==> config.mk <==
export PLATFORM = asap7
export DESIGN_NAME = softmax_exp_engine_flat
export DESIGN_NICKNAME = d
export VERILOG_FILES = /design/src/rtl/softmax_pkg.sv /design/src/rtl/softmax_exp_engine_if.sv /design/src/rtl/softmax_exp_engine_onehot_lut.sv /design/src/rtl/softmax_exp_engine.sv /design/src/flat_wrapper.sv
export SDC_FILE = /design/constraint.sdc
export NUM_CORES = 1
export LEC_CHECK = 0
export ABC_AREA = 1
export BUFFER_PORTS_ARGS = -buffer_cell BUFx2_ASAP7_75t_R
export CAP_MARGIN = 15
export CORE_ASPECT_RATIO = 0.5
export CORE_UTILIZATION = 45
export CORNER = WC
export DETAILED_ROUTE_END_ITERATION = 8
export GPL_ROUTABILITY_DRIVEN = 0
export HOLD_SLACK_MARGIN = 10.0
export SLEW_MARGIN = 25
export SYNTH_ARGS = -nofsm -noshare
export SYNTH_HDL_FRONTEND = slang
export SYNTH_HIERARCHICAL = 1
export SYNTH_MINIMUM_KEEP_SIZE = 0
export SYNTH_SLANG_ARGS = --single-unit
export TNS_END_PERCENT = 10
==> constraint.sdc <==
# times in ps, capacitances in fF
create_clock -name clk -period 1714 [get_ports clk]
set_clock_uncertainty 5 [all_clocks]
set_input_delay 85.7 -clock clk [delete_from_list [all_inputs] [get_ports clk]]
set_output_delay 85.7 -clock clk [all_outputs]
set_load 10 [all_outputs]
==> src/rtl/softmax_pkg.sv <==
// rtl/softmax_pkg.sv - shared defaults, FSM encoding and saturating add for softmax_exp_engine
package softmax_pkg;

   localparam int DEF_DATA_W    = 8;
   localparam int DEF_VEC_LEN   = 16;
   localparam int DEF_LUT_DEPTH = 16;
   localparam int DEF_EXP_W     = 32;
   localparam int DEF_SUM_W     = 32;

   typedef enum logic [1:0] {LOAD, EMIT, SUM} state_t;

   // Operands are zero-extended into 64 bits by the caller; max_val is the all-ones value of the target width.
   function automatic logic [63:0] sat_add(input logic [63:0] a, input logic [63:0] b,
                                           input logic [63:0] max_val);
      logic [64:0] s;
      s = {1'b0, a} + {1'b0, b};
      if (s > {1'b0, max_val})
         sat_add = max_val;
      else
         sat_add = s[63:0];
   endfunction

endpackage

==> src/rtl/softmax_exp_engine_if.sv <==
// rtl/softmax_exp_engine_if.sv - score/exp/sum/LUT-write bundle for softmax_exp_engine
// SOFTMAX_UNDERFLOW_CNT_EN adds the underflow_cnt signal.
interface softmax_exp_engine_if
   import softmax_pkg::*;
#(
   parameter int DATA_W    = DEF_DATA_W,
   parameter int VEC_LEN   = DEF_VEC_LEN,
   parameter int LUT_DEPTH = DEF_LUT_DEPTH,
   parameter int EXP_W     = DEF_EXP_W,
   parameter int SUM_W     = DEF_SUM_W
);
   localparam int IDX_W  = $clog2(VEC_LEN);
   localparam int LUT_AW = $clog2(LUT_DEPTH);

   logic              in_valid;
   logic              in_ready;
   logic [DATA_W-1:0] in_data;
   logic              out_valid;
   logic              out_ready;
   logic [EXP_W-1:0]  out_exp;
   logic [IDX_W-1:0]  out_idx;
   logic              sum_valid;
   logic [SUM_W-1:0]  sum_exp;
   logic              lut_we;
   logic [LUT_AW-1:0] lut_addr;
   logic [EXP_W-1:0]  lut_wdata;
   logic              busy;

`ifdef SOFTMAX_UNDERFLOW_CNT_EN
   logic [$clog2(VEC_LEN+1)-1:0] underflow_cnt;

   modport master (output in_valid, in_data, out_ready, lut_we, lut_addr, lut_wdata,
                   input  in_ready, out_valid, out_exp, out_idx, sum_valid, sum_exp, busy,
                          underflow_cnt);
   modport slave  (input  in_valid, in_data, out_ready, lut_we, lut_addr, lut_wdata,
                   output in_ready, out_valid, out_exp, out_idx, sum_valid, sum_exp, busy,
                          underflow_cnt);
`else
   modport master (output in_valid, in_data, out_ready, lut_we, lut_addr, lut_wdata,
                   input  in_ready, out_valid, out_exp, out_idx, sum_valid, sum_exp, busy);
   modport slave  (input  in_valid, in_data, out_ready, lut_we, lut_addr, lut_wdata,
                   output in_ready, out_valid, out_exp, out_idx, sum_valid, sum_exp, busy);
`endif

endinterface

==> src/rtl/softmax_exp_engine_onehot_lut.sv <==
// rtl/softmax_exp_engine_onehot_lut.sv - writable exp LUT read through a one-hot match vector
// An all-zero match vector reads as zero, which is how underflowed elements produce exp=0.
module onehot_lut #(
   parameter int LUT_DEPTH = 16,
   parameter int EXP_W     = 32,
   parameter int AW        = $clog2(LUT_DEPTH)
) (
   input  logic                 clk,
   input  logic                 we,
   input  logic [AW-1:0]        waddr,
   input  logic [EXP_W-1:0]     wdata,
   input  logic [LUT_DEPTH-1:0] mv,
   output logic [EXP_W-1:0]     rdata
);
   logic [EXP_W-1:0] mem [LUT_DEPTH];

   always_ff @(posedge clk) begin
      if (we)
         mem[waddr] <= wdata;
   end

   always_comb begin
      rdata = '0;
      for (int i = 0; i < LUT_DEPTH; i++) begin
         if (mv[i])
            rdata = rdata | mem[i];
      end
   end

endmodule

==> src/rtl/softmax_exp_engine.sv <==
// rtl/softmax_exp_engine.sv - buffers a score vector, streams exp(x_i - x_max) and the saturating sum
// SOFTMAX_UNDERFLOW_CNT_EN adds a per-vector count of elements that fell off the end of the LUT.
module softmax_exp_engine
   import softmax_pkg::*;
#(
   parameter int DATA_W    = DEF_DATA_W,
   parameter int VEC_LEN   = DEF_VEC_LEN,
   parameter int LUT_DEPTH = DEF_LUT_DEPTH,
   parameter int EXP_W     = DEF_EXP_W,
   parameter int SUM_W     = DEF_SUM_W
) (
   input logic                clk,
   input logic                reset,
   softmax_exp_engine_if.slave bus
);
   localparam int IDX_W  = $clog2(VEC_LEN);
   localparam int DW1    = DATA_W + 1;
   localparam logic [IDX_W-1:0]         LAST     = IDX_W'(VEC_LEN - 1);
   localparam logic signed [DATA_W-1:0] MAX_INIT = {1'b1, {(DATA_W-1){1'b0}}};
   localparam logic [63:0]              SUM_MAX  = {64{1'b1}} >> (64 - SUM_W);

   state_t                   state, state_nxt;
   logic [IDX_W-1:0]         count;
   logic signed [DATA_W-1:0] max_r;
   logic signed [DATA_W-1:0] vbuf [VEC_LEN];
   logic                     all_issued;
   logic                     out_valid_r;
   logic [EXP_W-1:0]         out_exp_r;
   logic [IDX_W-1:0]         out_idx_r;
   logic [SUM_W-1:0]         sum_r;

   logic                     idle, accept, issue, out_hs, lut_wr, in_range;
   logic signed [DATA_W-1:0] cur;
   logic [DW1-1:0]           k;
   logic [LUT_DEPTH-1:0]     mv;
   logic [EXP_W-1:0]         lut_rdata;

   assign idle   = (state == LOAD) && (count == '0);
   assign accept = (state == LOAD) && bus.in_valid;
   assign issue  = (state == EMIT) && !all_issued && (!out_valid_r || bus.out_ready);
   assign out_hs = out_valid_r && bus.out_ready;
   assign lut_wr = bus.lut_we && idle;

   // k = max - x in one extra bit, so the full signed range never wraps
   assign cur      = vbuf[count];
   assign k        = {max_r[DATA_W-1], max_r} - {cur[DATA_W-1], cur};
   assign in_range = (32'(k) < 32'(LUT_DEPTH));
   assign mv       = in_range ? (LUT_DEPTH'(1) << k) : '0;

   onehot_lut #(.LUT_DEPTH(LUT_DEPTH), .EXP_W(EXP_W)) u_lut (
      .clk   (clk),
      .we    (lut_wr),
      .waddr (bus.lut_addr),
      .wdata (bus.lut_wdata),
      .mv    (mv),
      .rdata (lut_rdata)
   );

   always_ff @(posedge clk or posedge reset) begin
      if (reset)
         state <= LOAD;
      else
         state <= state_nxt;
   end

   always_comb begin
      state_nxt = state;
      case (state)
         LOAD:    if (accept && count == LAST) state_nxt = EMIT;
         EMIT:    if (out_hs && out_idx_r == LAST) state_nxt = SUM;
         SUM:     state_nxt = LOAD;
         default: state_nxt = LOAD;
      endcase
   end

   always_ff @(posedge clk) begin
      if (accept)
         vbuf[count] <= signed'(bus.in_data);
   end

   always_ff @(posedge clk or posedge reset) begin
      if (reset) begin
         count       <= '0;
         max_r       <= MAX_INIT;
         all_issued  <= 1'b0;
         out_valid_r <= 1'b0;
         out_exp_r   <= '0;
         out_idx_r   <= '0;
         sum_r       <= '0;
      end else begin
         if (accept) begin
            if (signed'(bus.in_data) > max_r)
               max_r <= signed'(bus.in_data);
            count <= (count == LAST) ? '0 : count + IDX_W'(1);
         end
         if (issue) begin
            out_valid_r <= 1'b1;
            out_exp_r   <= lut_rdata;
            out_idx_r   <= count;
            count       <= (count == LAST) ? '0 : count + IDX_W'(1);
            if (count == LAST)
               all_issued <= 1'b1;
         end else if (out_hs) begin
            out_valid_r <= 1'b0;
         end
         // The first handshake of a vector restarts the sum, so sum_exp holds until then
         if (out_hs)
            sum_r <= SUM_W'(sat_add((out_idx_r == '0) ? 64'(0) : 64'(sum_r),
                                    64'(out_exp_r), SUM_MAX));
         if (state == SUM) begin
            max_r      <= MAX_INIT;
            all_issued <= 1'b0;
         end
      end
   end

   assign bus.in_ready  = (state == LOAD);
   assign bus.out_valid = out_valid_r;
   assign bus.out_exp   = out_exp_r;
   assign bus.out_idx   = out_idx_r;
   assign bus.sum_valid = (state == SUM);
   assign bus.sum_exp   = sum_r;
   assign bus.busy      = !idle;

`ifdef SOFTMAX_UNDERFLOW_CNT_EN
   localparam int UF_W = $clog2(VEC_LEN + 1);
   logic [UF_W-1:0] uf_cnt;

   always_ff @(posedge clk or posedge reset) begin
      if (reset)
         uf_cnt <= '0;
      else if (state == SUM)
         uf_cnt <= '0;
      else if (issue && !in_range)
         uf_cnt <= uf_cnt + UF_W'(1);
   end

   assign bus.underflow_cnt = uf_cnt;
`endif

endmodule

==> src/flat_wrapper.sv <==
// flat-port wrapper written by rule: the top's interface ports become plain ports
module softmax_exp_engine_flat import softmax_pkg::*;
#(
   parameter int DATA_W    = DEF_DATA_W,
   parameter int VEC_LEN   = DEF_VEC_LEN,
   parameter int LUT_DEPTH = DEF_LUT_DEPTH,
   parameter int EXP_W     = DEF_EXP_W,
   parameter int SUM_W     = DEF_SUM_W
)
  (clk, reset, bus_in_valid, bus_in_data, bus_out_ready, bus_lut_we, bus_lut_addr, bus_lut_wdata, bus_in_ready, bus_out_valid, bus_out_exp, bus_out_idx, bus_sum_valid, bus_sum_exp, bus_busy);
  softmax_exp_engine_if #(.DATA_W(DATA_W), .VEC_LEN(VEC_LEN), .LUT_DEPTH(LUT_DEPTH), .EXP_W(EXP_W), .SUM_W(SUM_W)) bus_i ();
  input logic clk;
  input logic reset;
  input wire logic [$bits(bus_i.in_valid)-1:0] bus_in_valid;
  input wire logic [$bits(bus_i.in_data)-1:0] bus_in_data;
  input wire logic [$bits(bus_i.out_ready)-1:0] bus_out_ready;
  input wire logic [$bits(bus_i.lut_we)-1:0] bus_lut_we;
  input wire logic [$bits(bus_i.lut_addr)-1:0] bus_lut_addr;
  input wire logic [$bits(bus_i.lut_wdata)-1:0] bus_lut_wdata;
  output wire logic [$bits(bus_i.in_ready)-1:0] bus_in_ready;
  output wire logic [$bits(bus_i.out_valid)-1:0] bus_out_valid;
  output wire logic [$bits(bus_i.out_exp)-1:0] bus_out_exp;
  output wire logic [$bits(bus_i.out_idx)-1:0] bus_out_idx;
  output wire logic [$bits(bus_i.sum_valid)-1:0] bus_sum_valid;
  output wire logic [$bits(bus_i.sum_exp)-1:0] bus_sum_exp;
  output wire logic [$bits(bus_i.busy)-1:0] bus_busy;
  assign bus_i.in_valid = bus_in_valid;
  assign bus_i.in_data = bus_in_data;
  assign bus_i.out_ready = bus_out_ready;
  assign bus_i.lut_we = bus_lut_we;
  assign bus_i.lut_addr = bus_lut_addr;
  assign bus_i.lut_wdata = bus_lut_wdata;
  assign bus_in_ready = bus_i.in_ready;
  assign bus_out_valid = bus_i.out_valid;
  assign bus_out_exp = bus_i.out_exp;
  assign bus_out_idx = bus_i.out_idx;
  assign bus_sum_valid = bus_i.sum_valid;
  assign bus_sum_exp = bus_i.sum_exp;
  assign bus_busy = bus_i.busy;
  softmax_exp_engine #(.DATA_W(DATA_W), .VEC_LEN(VEC_LEN), .LUT_DEPTH(LUT_DEPTH), .EXP_W(EXP_W), .SUM_W(SUM_W)) u_core (.clk(clk), .reset(reset), .bus(bus_i));
endmodule
==> results of run 1 <==
## layer usage
layer	part of all wire (%)	GRT usage [%]	vias up
M5	1.6	1.21	0
M2	42	29.0	22881
M3	49	24.4	2033
M6	0	0	0
M7	0	0	-
M1	-	-	15062
M4	8.2	2.14	210
## per-stage QoR
stage | instances | instance area, um2 | total power [W] | hold WS [ps]
finish | 5073 | 623 | 0.00170 | 22.1
global route | 5073 | 623 | 0.00176 | 15.4
CTS | 5047 | 617 | 0.00170 | 10.1
detailed placement | 4951 | 594 | 0.00136 | 72.0
global placement | 4923 | 589 | 0.00135 | 71.2
floorplan | 4813 | 598 | 0.00129 | 69.3
## critical path: stages (launching register included)
cell	delay, ps
DFFASRHQNx1	179
BUFx5	131
NOR2x1	60
OAI21x1	32
AOI21x1	27
NOR2x2	27
NAND2x1	17
AND2x2	33
INVx1	25
OAI21x1	37
FAx1	59
OAI21x1	31
AOI21x1	23
NAND2x1	17
NAND2x1	21
OAI21x1	27
NOR3x2	50
NAND3x2	55
NOR3x1	125
BUFx3	138
AOI22x1	46
NAND2x1	30
NOR2x1	21
NAND2x1	21
AO21x1	28
## power by group
| part | total (W) | leakage (nW) | switching, W | internal [W] |
|---|---|---|---|---|
| Combinational | 0.000729 | 5110 | 0.000459 | 0.000265 |
| Sequential | 0.000630 | 2000 | 0.0000665 | 0.000561 |
| Clock | 0.000345 | 447 | 0.000142 | 0.000202 |
## cells in the mapped netlist, types with 25 or more instances
| master | count | area (um2) |
|---|---|---|
| BUFx2 | 230 | 16.8 |
| XOR2x2 | 33 | 5.29 |
| DFFASRHQNx1 | 84 | 31.8 |
| AOI22x1 | 289 | 42.1 |
| NOR2x1 | 489 | 42.8 |
| BUFx4f | 30 | 3.50 |
| AO21x1 | 210 | 18.4 |
| OA21x2 | 38 | 3.88 |
| AND2x2 | 96 | 8.40 |
| DFFHQNx1 | 640 | 187 |
| AND3x1 | 161 | 14.1 |
| NAND3x1 | 142 | 22.8 |
| INVx1 | 804 | 35.2 |
| AOI21x1 | 233 | 27.2 |
| OAI21x1 | 604 | 70.5 |
| BUFx3 | 70 | 6.12 |
| NAND2x1 | 416 | 36.4 |
| BUFx6f | 25 | 3.65 |
## state kept, by name (all words and copies together), names as in the netlist
name / count
u_core/u_lut/mem: 512
u_core/count: 4
u_core/bus.out_valid: 1
u_core/vbuf: 128
u_core/bus.out_exp: 32
u_core/bus.sum_exp: 32
u_core/state: 2
u_core/max_r: 8
u_core/all_issued: 1
u_core/bus.out_idx: 4
## timing repair
item / 4_1_cts / 5_1_grt
hold buffers: 26 / 0
setup buffers: 0 / 0
hold endpoints to repair: 100 / 0
## worst paths after layout
kind / startpoint / slack [ps] / to
setup / recovery: u_core/count[0]$_DFFE_PP0P_ / 372 / u_core/bus.out_exp[9]$_DFFE_PP0P_
hold / removal: bus_lut_wdata[18] / 22 / u_core/u_lut/mem[0][18]$_DFFE_PP_
setup reg to reg: u_core/count[0]$_DFFE_PP0P_ / 372 / u_core/bus.out_exp[9]$_DFFE_PP0P_
hold reg to reg: u_core/u_lut/mem[8][29]$_DFFE_PP_ / 71 / u_core/u_lut/mem[8][29]$_DFFE_PP_
max in group asynchronous: reset / 1428 / u_core/bus.out_exp[0]$_DFFE_PP0P_
min in group asynchronous: reset / 40 / u_core/bus.sum_exp[31]$_DFFE_PP0P_
## layout by cell type (no fill, tap or decap), types with 23 or more instances in the layout
master,instances
NAND3x1,142
AOI21x1,233
NOR3x1,24
AOI22x1,289
INVx1,801
OAI21x1,604
AO21x1,210
NAND2x1,416
DFFHQNx1,640
AND2x2,96
BUFx5,23
NOR2x1,489
OR3x1,24
OA21x2,38
AND3x1,161
XOR2x2,33
DFFASRHQNx1,84
TIEHIx1,84
BUFx24,36
BUFx2,188
## final cells by class
cell class	instances	share of cell area, %
clock buffer	62	3.17
tie	84	0.590
sequential	724	35.1
multi-input combinational	2820	49.3
inverter	819	5.84
timing repair buffer	272	4.55
tap	284	1.33
clock inverter	8	0.166
## cell families after synthesis
kind of cell / Yosys count / share of synthesized area (%)
buffers and inverters: 1185 / 11.6
other: 1 / 0.00736
AND/OR/NAND/NOR: 1386 / 22.8
XOR/XNOR: 38 / 1.03
adder cells (fa/ha/maj): 5 / 0.147
flip-flops: 724 / 36.8
AO/OA/AOI/OAI: 1391 / 27.7
==> impl_metrics.py, run 1 <==
metrics = {
    "run_status": {
        "outcome": "complete, no violations",
    },
    "clock_network": {
        "cts_tree": "done",
        "cts_resized": 0,
        "clk_latency_ps": 121,
        "clock-root-buffer": "BUFx16f",
        "cts_sinks": 724,
        "htreeDepth": 2,
        "clk_pin_slew_ps": 24,
        "cts_made_buffers": 39,
        "clockBufferDepth": 3,
    },
    "global_routing": {
        "grt_max_degree": 76,
        "overflow": 0,
        "grt_usage_pct": 11.7,
        "grt_pass1_vias": 35681,
        "grt_pass1_wl_mm": 21.5,
    },
    "die": {
        "die_w_um": 53.4,
        "row_count": 94,
        "num_io_pins": 121,
        "initial_core_util_pct": 45.6,
        "die_area_um2": 1480,
        "core_um2": 1300,
        "fp.dieH_um": 27.7,
    },
    "placed_design": {
        "place_hpwl_mm": 9.82,
        "io_buffers": 120,
        "dpl_worst_slack_ps": 389,
    },
    "sta": {
        "period_needed_ps": 1342,
        "hold_viol": 0,
        "timing.fmax_mhz": 745,
        "slew_viol_final": 0,
        "fin_ws_ps": 372,
        "period_share_pct": 78.3,
        "tightest_slew_ps": 247,
        "rsz0062_at_grt": "false",
        "tns_ps": 0,
        "relSlewSlack_pct": 22.7,
        "setup_viol": 0,
    },
    "yosys": {
        "synth_warnings": 34,
        "synth_area_um2": 594,
        "avgSynthCellArea_um2": 0.126,
        "async_flop_share_pct": 11.6,
        "synthFlopType": "DFFHQNx1",
        "synth-seq-cells": 724,
        "synth_seq_area_share_pct": 36.8,
        "synth_cells": 4730,
        "ys_types": 44,
    },
    "final_layout": {
        "finalNetCount": 4812,
        "multi_input_area_um2": 307,
        "n_antenna_cell": 0,
        "syn2layout_area_growth_pct": 4.84,
        "regArea_um2": 218,
        "fillers": 6652,
        "layout-drive-gt1-share_pct": 11.8,
        "fin_util_pct": 47.8,
    },
    "power_and_ir_drop": {
        "p_leak_nw": 7550,
        "p_per_area_nw_per_um2": 2740,
        "peakVddDrop_uv": 1560,
    },
    "route": {
        "drtAntennaViolNets": 0,
        "viasPerCell": 7.92,
        "wl_per_cell_um": 2.89,
        "drc_errors": 0,
        "vias": 40186,
        "drt_pre_antenna_iters": 4,
        "wl_m3_mm": 7.12,
        "dr.first_iter.drc_count": 575,
        "routed_wirelength_mm": 14.6,
        "wl_m4_mm": 1.20,
        "m2Wirelength_mm": 6.09,
    },
    "worst_setup_path": {
        "required_ps": 1793,
        "worstPathArrival_ps": 1421,
        "end_kind": "flop",
        "reg2reg_depth": 24,
        "critical_path.max_fanout": 41,
        "start_kind": "flop",
        "critPathKind": "reg2reg",
    },
    "hold_path": {
        "min_path_cells": 3,
        "hp-class": "in2reg",
    },
    "run": {
        "maxCapViolations": 0,
    },
}
No activity file was read; power rests on OpenSTA's default activity.
==> run 2: changes to the inputs <==
==> constraint.sdc (replaced) <==
# times in ps, capacitances in fF
create_clock -name clk -period 1265 [get_ports clk]
set_clock_uncertainty 5 [all_clocks]
set_input_delay 63.25 -clock clk [delete_from_list [all_inputs] [get_ports clk]]
set_output_delay 63.25 -clock clk [all_outputs]
set_load 10 [all_outputs]
==> impl_metrics.py, run 2 (synthesis results as in run 1) <==
metrics = {
    "final_layout": {
        "syn2layout_area_growth_pct": 4.82,
        "reg_top3": "u_core/u_lut/mem x512, u_core/vbuf x128",
        "final_cell_mix": "INVx1, DFFHQNx1, OAI21x1",
        "finalNetCount": 4836,
        "layout-drive-gt1-share_pct": 12.3,
        "regMostFlops": "u_core/u_lut/mem",
        "largest_reg_flops": 512,
        "final_common_cell": "INVx1",
        "fillers": 6547,
        "n_antenna_cell": 0,
    },
    "worst_setup_path": {
        "reg2reg_slack_ps": 71,
        "start_kind": "flop",
        "required_ps": 1368,
        "end_kind": "flop",
        "worstPathArrival_ps": 1297,
        "critPathKind": "reg2reg",
        "critical_path.max_fanout": 41,
    },
    "power_and_ir_drop": {
        "p_per_area_nw_per_um2": 3770,
        "p_leak_nw": 7440,
        "peakVddDrop_uv": 1570,
    },
    "route": {
        "routed_wirelength_mm": 14.6,
        "drt_pre_antenna_iters": 4,
        "wl_per_cell_um": 2.87,
        "drtAntennaViolNets": 0,
        "viasPerCell": 7.92,
        "dr.first_iter.drc_count": 722,
        "vias": 40381,
        "drc_errors": 0,
    },
    "clock_network": {
        "cts_made_buffers": 38,
        "clock-root-buffer": "BUFx16f",
        "cts_tree": "done",
        "clockBufferDepth": 3,
        "clk_pin_slew_ps": 24,
        "cts_sinks": 724,
        "htreeDepth": 2,
        "cts_resized": 0,
        "clk_latency_ps": 125,
    },
    "die": {
        "die_area_um2": 1480,
        "initial_core_util_pct": 45.6,
        "core_um2": 1300,
        "die_w_um": 53.4,
        "fp.dieH_um": 27.7,
        "row_count": 94,
        "num_io_pins": 121,
    },
    "global_routing": {
        "grt_usage_pct": 11.7,
        "grt_pass1_wl_mm": 21.3,
        "grt_max_degree": 83,
        "overflow": 0,
        "grt_pass1_vias": 35365,
    },
    "sta": {
        "period_share_pct": 94.4,
        "hold_viol": 0,
        "timing.fmax_mhz": 838,
        "relSlewSlack_pct": 24.2,
        "slew_viol_final": 0,
        "setup_viol": 0,
        "period_needed_ps": 1194,
        "tightest_slew_ps": 242,
        "fin_ws_ps": 71.3,
        "tns_ps": 0,
        "rsz0062_at_grt": "false",
    },
    "placed_design": {
        "io_buffers": 120,
        "dpl_worst_slack_ps": 97.6,
        "place_hpwl_mm": 9.88,
    },
    "run": {
        "maxCapViolations": 0,
    },
    "run_status": {
        "outcome": "complete, no violations",
    },
    "hold_path": {
        "hp-class": "in2async",
    },
}
[run 2: worst paths after layout]
path,start,to,cells past startpoint
hold reg to reg,u_core/u_lut/mem[12][3]$_DFFE_PP_,u_core/u_lut/mem[12][3]$_DFFE_PP_,1
max in group asynchronous,reset,u_core/max_r[7]$_DFFE_PP1P_,5
min in group clk,bus_in_data[0],u_core/vbuf[7][0]$_DFFE_PP_,2
hold / removal,reset,u_core/bus.sum_exp[28]$_DFFE_PP0P_,4
setup reg to reg,u_core/count[0]$_DFFE_PP0P_,u_core/bus.out_exp[5]$_DFFE_PP0P_,25
setup / recovery,u_core/count[0]$_DFFE_PP0P_,u_core/bus.out_exp[5]$_DFFE_PP0P_,25
[run 2: per-stage QoR]
stage	cell area (um2)	total power (W)	instances	util (%)	hold WS, ps
global route	623	0.00242	5098	47.8	12.0
detailed placement	593	0.00185	4954	45.5	71.9
floorplan	598	0.00174	4813	-	69.3
global placement	590	0.00184	4939	45.3	71.2
finish	623	0.00235	5098	47.8	16.9
CTS	620	0.00234	5084	47.6	10.0
[run 2: metal layers]
metal | wire (um) | part of all wire (%) | up-vias | track usage [%]
M6 | 0 | 0 | 0 | 0
M4 | 1260 | 8.6 | 221 | 2.23
M3 | 7170 | 49 | 2092 | 24.2
M2 | 5960 | 41 | 22956 | 28.9
M7 | 0 | 0 | - | 0
M5 | 242 | 1.7 | 0 | 1.22
M1 | - | - | 15112 | -
[run 2: worst max-delay path, cell delays in order, from the launching register on]
cell         delay [ps]
DFFASRHQNx1         124
BUFx5               113
NOR2x1               59
OAI21x1              32
AOI21x1              29
NOR2x2               27
NAND2x1              17
AND2x2               34
INVx1                26
OAI21x1              37
FAx1                 62
INVx1                41
AOI21x1              27
OAI21x1              20
NAND2x1              20
NAND2x1              19
OAI21x1              21
NOR3x2               53
NAND3x1              75
NOR3x1               93
BUFx6f               71
AOI22x1              40
NAND2x1              21
NOR2x1               19
NAND2x1              15
AO21x1               32
[run 2: layout make-up]
type,instances,area (um2),share of cell area (%)
well taps,284,8.28,1.33
tie cells,84,3.67,0.590
flip-flops and latches,724,218,35.1
clock inverters,14,1.88,0.302
clock buffers,56,21.0,3.37
inverters,819,36.4,5.84
multi-input cells,2820,307,49.3
repair buffers,297,26.2,4.20
[run 2: repair_timing]
| item | in CTS | in global routing |
|---|---|---|
| hold endpoints to repair | 188 | 0 |
| setup buffers | 0 | 0 |
| hold buffers | 60 | 0 |
[run 2: power breakdown]
part | internal [W] | leakage (nW) | switching (W) | total (W)
clock | 0.000300 | 496 | 0.000201 | 0.000501
sequential | 0.000760 | 2000 | 0.0000868 | 0.000849
combinational | 0.000357 | 4940 | 0.000636 | 0.000998
total | 0.00142 | 7440 | 0.000924 | 0.00235
==> run 3: changes to the inputs <==
==> constraint.sdc (replaced) <==
# times in ps, capacitances in fF
create_clock -name clk -period 1265 [get_ports clk]
set_clock_uncertainty 5 [all_clocks]
set_input_delay 253 -clock clk [delete_from_list [all_inputs] [get_ports clk]]
set_output_delay 253 -clock clk [all_outputs]
set_load 10 [all_outputs]
==> impl_metrics.py, run 3 (synthesis results as in run 1) <==
metrics = {
    "worst_setup_path": {
        "crit_path_start": "u_core/count[0]$_DFFE_PP0P_",
        "critPathKind": "reg2reg",
        "r2r_start": "u_core/count[0]$_DFFE_PP0P_",
        "start_kind": "flop",
        "end_kind": "flop",
        "critical_path.max_fanout": 39,
        "worstPathArrival_ps": 1280,
        "required_ps": 1348,
    },
    "route": {
        "dr.first_iter.drc_count": 675,
        "drt_pre_antenna_iters": 4,
        "routed_wirelength_mm": 14.7,
        "wl_per_cell_um": 2.92,
        "vias": 40103,
        "viasPerCell": 7.95,
        "drc_errors": 0,
        "drtAntennaViolNets": 0,
    },
    "clock_network": {
        "htreeDepth": 2,
        "cts_setup_buffers": 0,
        "clk_latency_ps": 123,
        "cts_resized": 0,
        "clockBufferDepth": 3,
        "clk_pin_slew_ps": 24,
        "cts_hold_buf": 0,
        "clock-root-buffer": "BUFx16f",
        "cts_tree": "done",
        "cts_sinks": 724,
        "cts_made_buffers": 38,
    },
    "final_layout": {
        "finalNetCount": 4784,
        "regMostFlops": "u_core/u_lut/mem",
        "layout-drive-gt1-share_pct": 11.3,
        "largest_reg_flops": 512,
        "syn2layout_area_growth_pct": 4.20,
        "fillers": 6521,
        "reg_top3": "u_core/u_lut/mem x512, u_core/vbuf x128",
        "fin_util_pct": 47.5,
        "fin_area_um2": 619,
        "final_common_cell": "INVx1",
        "final_cell_mix": "INVx1, DFFHQNx1, OAI21x1",
        "n_antenna_cell": 0,
    },
    "power_and_ir_drop": {
        "p_per_area_nw_per_um2": 3760,
        "peakVddDrop_uv": 1720,
        "power_switching_w": 0.000919,
        "combPwrFrac_pct": 43.1,
        "p_seq_share_pct": 36.5,
        "p_leak_nw": 7450,
        "power_frac_clock_pct": 20.4,
        "switching_share_pct": 39.5,
        "p_int_w": 0.00140,
        "fin_total_pwr_w": 0.00232,
    },
    "sta": {
        "period_share_pct": 94.7,
        "tightest_slew_ps": 253,
        "slew_viol_final": 0,
        "period_needed_ps": 1198,
        "rsz0062_at_grt": "false",
        "tns_ps": 0,
        "setup_viol": 0,
        "hold_viol": 0,
        "timing.fmax_mhz": 835,
        "relSlewSlack_pct": 21.1,
    },
    "global_routing": {
        "top_usage_layer": "M2",
        "overflow": 0,
        "use_m2_pct": 28.8,
        "grt_pass1_wl_mm": 21.4,
        "use_m4_pct": 2.10,
        "grt_pass1_vias": 35064,
        "grt_usage_pct": 11.7,
        "grtUsagem3_pct": 24.4,
        "grt_max_degree": 81,
    },
    "hold_path": {
        "worstHoldStart": "u_core/u_lut/mem[0][8]$_DFFE_PP_",
        "hp-class": "reg2reg",
    },
    "run": {
        "maxCapViolations": 0,
    },
    "die": {
        "num_io_pins": 121,
        "initial_core_util_pct": 45.6,
        "row_count": 94,
        "die_w_um": 53.4,
        "die_area_um2": 1480,
        "fp.dieH_um": 27.7,
        "core_um2": 1300,
    },
    "placed_design": {
        "placed_area_um2": 594,
        "io_buffers": 120,
        "place_hpwl_mm": 10.1,
    },
    "run_status": {
        "outcome": "complete, no violations",
    },
}
-- run 3: changes by cell type in the layout (fill, tap and decap cells not counted), sizes merged --
| cell | delta |
|---|---|
| BUF | -46 |
| INV | -7 |
-- run 3: power by group through the flow --
stage,combinational [W],sequential (W),clock [W]
after floorplan,0.000889,0.000854,0
after CTS,0.000996,0.000850,0.000475
after detailed placement,0.000992,0.000867,0
after global placement,0.000974,0.000867,0
after global routing,0.00105,0.000856,0.000491
final,0.00100,0.000849,0.000474
-- run 3: final cells by class --
| type | count | area, um2 | share of cell area, % |
|---|---|---|---|
| multi-input combinational | 2820 | 307 | 49.6 |
| tap | 284 | 8.28 | 1.34 |
| tie | 84 | 3.67 | 0.593 |
| clock buffer | 62 | 20.1 | 3.24 |
| inverter | 819 | 36.4 | 5.88 |
| sequential | 724 | 218 | 35.3 |
| clock inverter | 7 | 1.25 | 0.203 |
| timing repair buffer | 245 | 24.1 | 3.89 |
-- run 3: routing by layer --
layer / up-vias / wire length (um)
M1: 15007 / -
M2: 22738 / 5960
M3: 2122 / 7200
M4: 236 / 1260
M5: 0 / 318
M6: 0 / 0
M7: - / 0
-- run 3: path summary, 6_finish.rpt --
kind,end,slack (ps),cells past startpoint
min,u_core/u_lut/mem[0][8]$_DFFE_PP_,71,1
max in group asynchronous,u_core/max_r[7]$_DFFE_PP1P_,881,3
min in group asynchronous,u_core/bus.sum_exp[26]$_DFFE_PP0P_,152,2
min reg2reg,u_core/u_lut/mem[0][8]$_DFFE_PP_,71,1
max reg2reg,u_core/bus.out_exp[5]$_DFFE_PP0P_,67,24
max,u_core/bus.out_exp[5]$_DFFE_PP0P_,67,24
-- run 3: through the flow --
step	cells	setup WS, ps	hold slack (ps)
detailed placement	4961	94.0	71.7
floorplan	4813	304	69.3
global placement	4938	100	71.4
finish	5045	67.2	71.1
global route	5045	28.4	73.4
CTS	5030	86.0	72.0
-- run 3: worst max-delay path, cell delays in order, from the launching register on --
cell and delay (ps):
DFFASRHQNx1 130, BUFx5 89, NOR2x1 49, OAI21x1 26
AOI21x1 31, NOR2x1 38, NAND3x1 32, NAND2x1 20
OAI21x1 42, FAx1 56, INVx1 37, AOI21x1 22
OAI21x1 22, NAND2x1 17, NAND2x1 24, OAI21x1 28
NOR3x2 54, NAND3x2 57, NOR3x1 47, BUFx3 107
AOI22x1 53, NAND2x1 43, NOR2x1 25, NAND2x1 21
AO21x1 27
